`src/rtl/pipe_stage_reg.sv`:
```
// Pipeline stage register with valid/ready handshake, bubble-zeroed outputs and a saturating stall counter.
// Define PIPE_STAGE_SKID_EN to add a one-entry skid buffer (capacity two, in_ready depends only on held state).
module pipe_stage_reg #(
  parameter int DATA_W = 32,
  parameter int ADDR_W = 5,
  parameter int CNT_W  = 16
) (
  input  logic              clk,
  input  logic              rst,
  input  logic              flush,
  input  logic              in_valid,
  output logic              in_ready,
  input  logic [ADDR_W-1:0] in_wd,
  input  logic              in_wreg,
  input  logic [DATA_W-1:0] in_wdata,
  output logic              out_valid,
  input  logic              out_ready,
  output logic [ADDR_W-1:0] out_wd,
  output logic              out_wreg,
  output logic [DATA_W-1:0] out_wdata,
  output logic [CNT_W-1:0]  stall_cnt
);

  logic              out_valid_q, out_valid_d;
  logic [ADDR_W-1:0] out_wd_q, out_wd_d;
  logic              out_wreg_q, out_wreg_d;
  logic [DATA_W-1:0] out_wdata_q, out_wdata_d;
  logic [CNT_W-1:0]  stall_cnt_q, stall_cnt_d;
  logic              accept_s, drain_s;

`ifdef PIPE_STAGE_SKID_EN
  logic              skid_valid_q, skid_valid_d;
  logic [ADDR_W-1:0] skid_wd_q, skid_wd_d;
  logic              skid_wreg_q, skid_wreg_d;
  logic [DATA_W-1:0] skid_wdata_q, skid_wdata_d;
`endif

  // Ready is withheld during reset and flush so nothing is accepted in those cycles.
  always_comb begin
`ifdef PIPE_STAGE_SKID_EN
    in_ready = !skid_valid_q && !flush && !rst;
`else
    in_ready = (!out_valid_q || out_ready) && !flush && !rst;
`endif
  end

  assign accept_s = in_valid && in_ready;
  assign drain_s  = out_valid_q && out_ready;

  always_comb begin
    out_valid_d = out_valid_q;
    out_wd_d    = out_wd_q;
    out_wreg_d  = out_wreg_q;
    out_wdata_d = out_wdata_q;
`ifdef PIPE_STAGE_SKID_EN
    skid_valid_d = skid_valid_q;
    skid_wd_d    = skid_wd_q;
    skid_wreg_d  = skid_wreg_q;
    skid_wdata_d = skid_wdata_q;
`endif
    if (flush) begin
      out_valid_d = 1'b0;
      out_wd_d    = '0;
      out_wreg_d  = 1'b0;
      out_wdata_d = '0;
`ifdef PIPE_STAGE_SKID_EN
      skid_valid_d = 1'b0;
      skid_wd_d    = '0;
      skid_wreg_d  = 1'b0;
      skid_wdata_d = '0;
`endif
    end else if (!out_valid_q || drain_s) begin
`ifdef PIPE_STAGE_SKID_EN
      if (skid_valid_q) begin
        // Skid holds the older entry, so it moves out first.
        out_valid_d  = 1'b1;
        out_wd_d     = skid_wd_q;
        out_wreg_d   = skid_wreg_q;
        out_wdata_d  = skid_wdata_q;
        skid_valid_d = 1'b0;
        skid_wd_d    = '0;
        skid_wreg_d  = 1'b0;
        skid_wdata_d = '0;
      end else
`endif
      if (accept_s) begin
        out_valid_d = 1'b1;
        out_wd_d    = in_wd;
        out_wreg_d  = in_wreg;
        out_wdata_d = in_wdata;
      end else begin
        out_valid_d = 1'b0;
        out_wd_d    = '0;
        out_wreg_d  = 1'b0;
        out_wdata_d = '0;
      end
    end else begin
`ifdef PIPE_STAGE_SKID_EN
      if (accept_s) begin
        skid_valid_d = 1'b1;
        skid_wd_d    = in_wd;
        skid_wreg_d  = in_wreg;
        skid_wdata_d = in_wdata;
      end else begin
        skid_valid_d = skid_valid_q;
      end
`else
      out_valid_d = out_valid_q;
`endif
    end
  end

  // Saturating stall counter; flush deliberately leaves it alone.
  always_comb begin
    if (out_valid_q && !out_ready && (stall_cnt_q != {CNT_W{1'b1}})) begin
      stall_cnt_d = stall_cnt_q + {{(CNT_W-1){1'b0}}, 1'b1};
    end else begin
      stall_cnt_d = stall_cnt_q;
    end
  end

  always_ff @(posedge clk) begin
    if (rst) begin
      out_valid_q <= 1'b0;
      out_wd_q    <= '0;
      out_wreg_q  <= 1'b0;
      out_wdata_q <= '0;
      stall_cnt_q <= '0;
`ifdef PIPE_STAGE_SKID_EN
      skid_valid_q <= 1'b0;
      skid_wd_q    <= '0;
      skid_wreg_q  <= 1'b0;
      skid_wdata_q <= '0;
`endif
    end else begin
      out_valid_q <= out_valid_d;
      out_wd_q    <= out_wd_d;
      out_wreg_q  <= out_wreg_d;
      out_wdata_q <= out_wdata_d;
      stall_cnt_q <= stall_cnt_d;
`ifdef PIPE_STAGE_SKID_EN
      skid_valid_q <= skid_valid_d;
      skid_wd_q    <= skid_wd_d;
      skid_wreg_q  <= skid_wreg_d;
      skid_wdata_q <= skid_wdata_d;
`endif
    end
  end

  assign out_valid = out_valid_q;
  assign out_wd    = out_wd_q;
  assign out_wreg  = out_wreg_q;
  assign out_wdata = out_wdata_q;
  assign stall_cnt = stall_cnt_q;

endmodule

```
`config.mk`:
```
export PLATFORM = asap7
export DESIGN_NAME = pipe_stage_reg
export DESIGN_NICKNAME = d
export VERILOG_FILES = /design/src/rtl/pipe_stage_reg.sv
export SDC_FILE = /design/constraint.sdc
export NUM_CORES = 1
export LEC_CHECK = 0
export ABC_AREA = 1
export ABC_CLOCK_PERIOD_IN_PS = 240
export BUFFER_PORTS_ARGS = -buffer_cell BUFx2_ASAP7_75t_R
export CAP_MARGIN = 20
export CORE_ASPECT_RATIO = 1.1
export CORE_UTILIZATION = 48
export CORNER = TC
export CTS_BUF_LIST = BUFx8_ASAP7_75t_R
export CTS_CLUSTER_DIAMETER = 8
export DETAILED_ROUTE_END_ITERATION = 8
export HOLD_SLACK_MARGIN = 10.0
export PLACE_DENSITY = 0.8
export SYNTH_ARGS = -nofsm -noshare
export SYNTH_HDL_FRONTEND = slang
export SYNTH_SLANG_ARGS = --single-unit
```
`constraint.sdc`:
```
# times in ps, capacitances in fF
create_clock -name clk -period 240 [get_ports clk]
set_input_delay 12 -clock clk [delete_from_list [all_inputs] [get_ports clk]]
set_output_delay 12 -clock clk [all_outputs]
set_load 2 [all_outputs]
```
==> impl_metrics.toml, run 1 <==
[floorplan]
io_pins = 99
placeableCoreArea_um2 = 77.8
start_util_pct = 49.3
die_y_um = 11.4
rows = 34
fp.dieW_um = 10.5
dieArea_um2 = 120

[power]
p_comb_share_pct = 11.0
netSwitchingPower_uw = 115
ir_drop_mv = 3.15
p_total_uw = 492
switching_share_pct = 23.3
clockPowerShare_pct = 33.3
p_leak_uw = 0.0505
p_seq_share_pct = 55.7
p_per_area_nw_per_um2 = 9440
p_int_uw = 378

[grt]
overflow = 0
grt_usage_pct = 8.80
grt_pass1_vias = 3239
grt_max_degree = 40
grt_pass1_wl_um = 1370

[placement]
port_buffers = 98
detailed_place.area_um2 = 47.9
numPlacedInstances = 483
routabilityCongestion = 0.573
dp_hpwl_um = 603

[clocking]
cts_inserted_buffers = 5
clock_sinks = 55
cts_tree = "done"
cts_root_buffer = "BUFx8"
h-tree-depth = 2
cts_buffer_depth = 2
clk_latency_ps = 49
clk_pin_slew_ps = 23

[yosys]
synth_warnings = 1
synth_cell_types = 22
synth_top_area_share_pct = 41.8
yosysSeqAreaShare_pct = 41.8
synthSimpleGateAreaFrac_pct = 25.7
synth_compound_area_share_pct = 20.8
syn_inst = 314
synth_largest_area_cell = "DFFHQNx1"
synth_area_per_cell_um2 = 0.122
synthTopCellsByArea = "DFFHQNx1 (42%), AO32x1 (12%), AND2x2 (9.8%)"
synthAdderAreaFrac_pct = 0
synthXorXnorAreaFrac_pct = 0.418
syn_area_um2 = 38.4
synth-seq-cells = 55
async_reset_ff_share_pct = 0
synth_comb_area_leader = "simple AND/OR/NAND/NOR gates"
ys.flop_type = "DFFHQNx1"
syn_nets = 357

[setup_path]
critical-path-slowest-cell = "DFFHQNx1"
crit_type = "reg -> out"
crit_fanout = 39
cp.arrival_ps = 222
r2r-end = "stall_cnt[10]"
reg2reg_depth = 7
crit_start = "out_valid"
path_buf_inv = 2
r2r-start = "stall_cnt[0]"
start_kind = "flip-flop"
crit_path_frequent_cell = "NOR2x1"
r2r_setup_slack_ps = 8
crit_required_ps = 228
critical-path-top-delay-family = "buffers and inverters"
crit_chain = "NOR2x1 -> NOR2x1 -> BUFx6f -> BUFx3"
crit_cells = 4
max_stage_delay_ps = 57
critPathCaptureType = "primary output"
endpoint = "in_ready"

[sta]
min_period_over_period_pct = 97.7
hold-worst-slack_ps = 17.8
relSlewSlack_pct = 59.7
max_freq_mhz = 4270
slew_violations = 0
rsz0062_at_grt = "yes"
finalCriticalPeriod_ps = 234
setup_viol = 0
worstMarginPinSlew_ps = 129
finalClockSkew_ps = 2.78
final_hold_viol_count = 0

[finish]
area.growth.synth_to_final_pct = 35.9
fin_cells = 533
fill_cells = 411
diodes = 0
nNetsFinal = 507
final_cell_mix = "BUFx2 (138), INVx1 (65), DFFHQNx1 (55), AND2x2 (43), AO32x1 (38)"
drive_above_1_share_pct = 48.8
layout_commonest_cell = "BUFx2"
design_area_um2 = 52.2

[drt]
wl_m4_um = 118
wl_m3_um = 407
drt-initial-drc-count = 84
wl_per_cell_um = 1.57
highest_layer = "M5"
drcViolationCount = 0
antenna_left = 0
totalWireLength_um = 835
vias = 3188
viasPerCell = 5.98
first_pass_iters = 4
wl_m2_um = 269

[run_status]
status = "finished, final reports clean"

[worst_hold_path]
hold_class = "in -> reg"

[flow_run]
drv_cap = 0
[flip-flops by register name, summed over array words and instances (netlist names)]
name,cells
out_wreg,1
out_wdata,32
stall_cnt,16
out_wd,5
out_valid,1
[timing repair]
item | CTS | global route
resized for setup | 0 | 3
setup endpoints to repair | 0 | 2
hold endpoints to repair | 46 | 0
hold buffers | 41 | 0
setup buffers | 0 | 1
[cells by family (layout without fill, tap and decap cells)]
kind of cell              after synthesis  after routing
AOI/OAI and AO/OA                      70             70
xor gates and xnor gates                1              1
DFF                                    55             55
and+or+nand+nor                       104            104
buffers and inverters                  84            235
[final cells by class]
class,count,area [um^2],share of cell area (%)
repair buffers,160,12.0,23.1
clock buffers,5,0.875,1.68
flip-flops and latches,55,16.0,30.8
well taps,68,1.98,3.80
clock inverters,3,0.190,0.363
inverters,67,2.97,5.70
multi-input cells,175,18.1,34.6
[power by group through the flow]
stage / clock network, uW / registers, uW / logic [uW]
final: 164 / 274 / 54.2
after global routing: 172 / 274 / 56.9
after CTS: 167 / 275 / 53.5
after detailed placement: 0 / 285 / 42.2
after global placement: 0 / 285 / 41.8
after floorplan: 0 / 285 / 27.2
[synthesized netlist by cell type, types with 3 or more instances]
cell      number
INVx1         65
DFFHQNx1      55
AND2x2        43
AO32x1        38
NOR2x1        29
NAND2x1       16
AOI21x1       15
BUFx2         15
OAI21x1        9
AO21x1         5
NOR2x2         5
NAND2x2        3
OA21x2         3
[tightest hold or removal path, delay by kind of cell]
family,cells,cell delay [ps]
compound gates,1,23
simple gates,1,18
buf+inv,2,32
[per-layer routing]
metal	global-route usage, %	vias to the layer above
M2	16.3	1606
M6	0	0
M3	18.4	223
M7	0	-
M1	-	1311
M5	2.64	0
M4	5.55	48
[worst min-delay path by stage]
stage / depth (start not counted) / start / to / slack, ps
2_1_floorplan: 2 / rst / stall_cnt[14] / 27
6_report: 4 / in_wdata[1] / out_wdata[1] / 18
5_1_grt: 4 / in_wd[0] / out_wd[0] / 19
3_5_place_dp: 2 / rst / stall_cnt[15] / 47
4_1_cts: 4 / in_wdata[29] / out_wdata[29] / 20
3_3_place_gp: 2 / rst / stall_cnt[7] / 47
[through the flow]
stage | util, % | setup slack (ps) | TNS [ps]
after floorplan | - | 0.243 | 0
after global placement | 61.6 | 8.40 | 0
after detailed placement | 61.6 | 3.92 | 0
after CTS | 66.8 | 6.44 | 0
after global routing | 67.0 | -1.65 | -1.69
final | 67.0 | 5.63 | 0
Note: power is estimated with default switching activity, not from simulation.
==> inputs of run 2 (changes only) <==
--- a/config.mk
+++ b/config.mk
@@ -6,17 +6,17 @@
 export NUM_CORES = 1
 export LEC_CHECK = 0
 export ABC_AREA = 1
-export ABC_CLOCK_PERIOD_IN_PS = 240
+export ABC_CLOCK_PERIOD_IN_PS = 230
 export BUFFER_PORTS_ARGS = -buffer_cell BUFx2_ASAP7_75t_R
 export CAP_MARGIN = 20
 export CORE_ASPECT_RATIO = 1.1
-export CORE_UTILIZATION = 48
+export CORE_UTILIZATION = 52
 export CORNER = TC
 export CTS_BUF_LIST = BUFx8_ASAP7_75t_R
 export CTS_CLUSTER_DIAMETER = 8
 export DETAILED_ROUTE_END_ITERATION = 8
 export HOLD_SLACK_MARGIN = 10.0
-export PLACE_DENSITY = 0.8
+export PLACE_DENSITY = 0.82
 export SYNTH_ARGS = -nofsm -noshare
 export SYNTH_HDL_FRONTEND = slang
 export SYNTH_SLANG_ARGS = --single-unit
==> constraint.sdc (replaced) <==
# times in ps, capacitances in fF
create_clock -name clk -period 230 [get_ports clk]
set_input_delay 11.5 -clock clk [delete_from_list [all_inputs] [get_ports clk]]
set_output_delay 11.5 -clock clk [all_outputs]
set_load 2 [all_outputs]
==> impl_metrics.toml, run 2 (synthesis gave the netlist of run 1 again) <==
[run_status]
status = "finished, final reports clean"

[power]
ir_drop_mv = 3.90
clockPowerShare_pct = 33.1
p_int_uw = 396
p_per_area_nw_per_um2 = 9640
netSwitchingPower_uw = 121
p_seq_share_pct = 55.5
p_leak_uw = 0.0538
p_comb_share_pct = 11.5
p_total_uw = 516
switching_share_pct = 23.4

[clocking]
clk_latency_ps = 49
clock_sinks = 55
cts_buffer_depth = 2
cts_tree = "done"
cts_root_buffer = "BUFx8"
h-tree-depth = 2
cts_inserted_buffers = 5
clk_pin_slew_ps = 21

[drt]
viasPerCell = 6.08
wl_per_cell_um = 1.62
vias = 3309
antenna_left = 0
drcViolationCount = 0
totalWireLength_um = 882
first_pass_iters = 4
drt-initial-drc-count = 119

[finish]
drive_above_1_share_pct = 50.2
area.growth.synth_to_final_pct = 39.5
multi_input_area_um2 = 18.2
fill_cells = 368
largest_reg_flops = 32
fin_cells = 544
final_cell_mix = "BUFx2 (140), INVx1 (65), DFFHQNx1 (55), AND2x2 (41), AO32x1 (38)"
nNetsFinal = 521
design_area_um2 = 53.5
regArea_um2 = 16.0
layout_commonest_cell = "BUFx2"
diodes = 0

[floorplan]
dieArea_um2 = 112
io_pins = 99
placeableCoreArea_um2 = 72.7
die_y_um = 11.0
fp.dieW_um = 10.2
start_util_pct = 52.8
rows = 33

[setup_path]
critical-path-slowest-cell = "DFFHQNx1"
critPathCaptureType = "flip-flop"
crit_fanout = 4
crit_type = "reg -> reg"
start_kind = "flip-flop"
crit_chain = "NOR2x2 -> NAND2x1 -> NOR2x1 -> NAND2x1 -> INVx1 -> NAND2x1 -> NAND2x1 -> AOI21x1"
cp.arrival_ps = 262
crit_path_frequent_cell = "NAND2x1"
crit_required_ps = 269
max_stage_delay_ps = 63

[sta]
fin_setup_tns_ps = 0
final_hold_viol_count = 0
max_freq_mhz = 4470
finalCriticalPeriod_ps = 224
finalClockSkew_ps = 2.48
slew_violations = 0
relSlewSlack_pct = 59.3
min_period_over_period_pct = 97.2
setup_viol = 0
worstMarginPinSlew_ps = 130

[grt]
grt_pass1_vias = 3301
grt_use_m4_pct = 5.44
overflow = 0
grt_max_degree = 42
top_usage_layer = "M3"
grt_use_m2_pct = 18.7
grt_usage_pct = 9.87
grtUsagem3_pct = 20.8
grt_pass1_wl_um = 1430

[placement]
port_buffers = 98
detailed_place.area_um2 = 48.7
numPlacedInstances = 488
routabilityCongestion = 0.563
dp_hpwl_um = 621

[worst_hold_path]
hold_class = "in -> reg"

[flow_run]
drv_cap = 0
## run 2: cell types whose count changed in the layout (fill, tap and decap cells not counted)
cell / change
INVx4: +1
INVx2: -1
AND2x2: -2
BUFx2: +2
INVx3: -1
BUFx3: +9
AND2x4: +2
BUFx6f: +3
## run 2: metrics by stage
step,hold slack (ps),worst slack (ps),util (%)
finish,19.2,6.47,73.7
global route,18.8,-0.278,73.7
CTS,19.4,2.68,72.9
detailed placement,46.3,-0.753,67.0
global placement,45.9,3.59,67.0
floorplan,26.7,-9.23,-
## run 2: critical path: cells and delay by family, from the launching register on
| family | cells | cell delay [ps] |
|---|---|---|
| buffers and inverters | 1 | 16 |
| flip-flops | 1 | 63 |
| AO/OA/AOI/OAI | 1 | 15 |
| AND/OR/NAND/NOR | 6 | 118 |
## run 2: path summary, 6_finish.rpt
kind	from	endpoint	slack (ps)	cells past startpoint
worst max-delay path	stall_cnt[0]	stall_cnt[4]	6	8
worst min-delay path	in_wdata[17]	out_wdata[17]	19	4
worst max register to register	stall_cnt[0]	stall_cnt[4]	6	8
worst min register to register	stall_cnt[15]	stall_cnt[15]	70	2
## run 2: power groups by stage
stage	Clock, uW	Sequential [uW]	Combinational, uW
finish	171	286	59.2
global route	179	286	61.9
CTS	172	287	57.8
detailed placement	0	298	44.3
global placement	0	298	43.8
floorplan	0	298	28.3
## run 2: timing repair
item,4_1_cts,5_1_grt
hold buffers,41,0
pin swaps,0,6
endpoints found under the hold margin,46,0
cloned,1,0
setup buffers,2,5
setup endpoints to repair,1,28
resized for setup,0,2
## run 2: cell type report
type                    count  share of cell area (%)
clock inverters             2                   0.300
flip-flops and latches     55                    30.0
repair buffers            174                    25.1
clock buffers               5                    1.63
well taps                  66                    3.59
multi-input cells         175                    33.9
inverters                  67                    5.53
## run 2: routing by layer
metal	vias to the layer above	routed length, um
M7	-	0
M6	0	0
M5	0	41
M4	54	110
M3	200	449
M2	1717	281
M1	1338	-
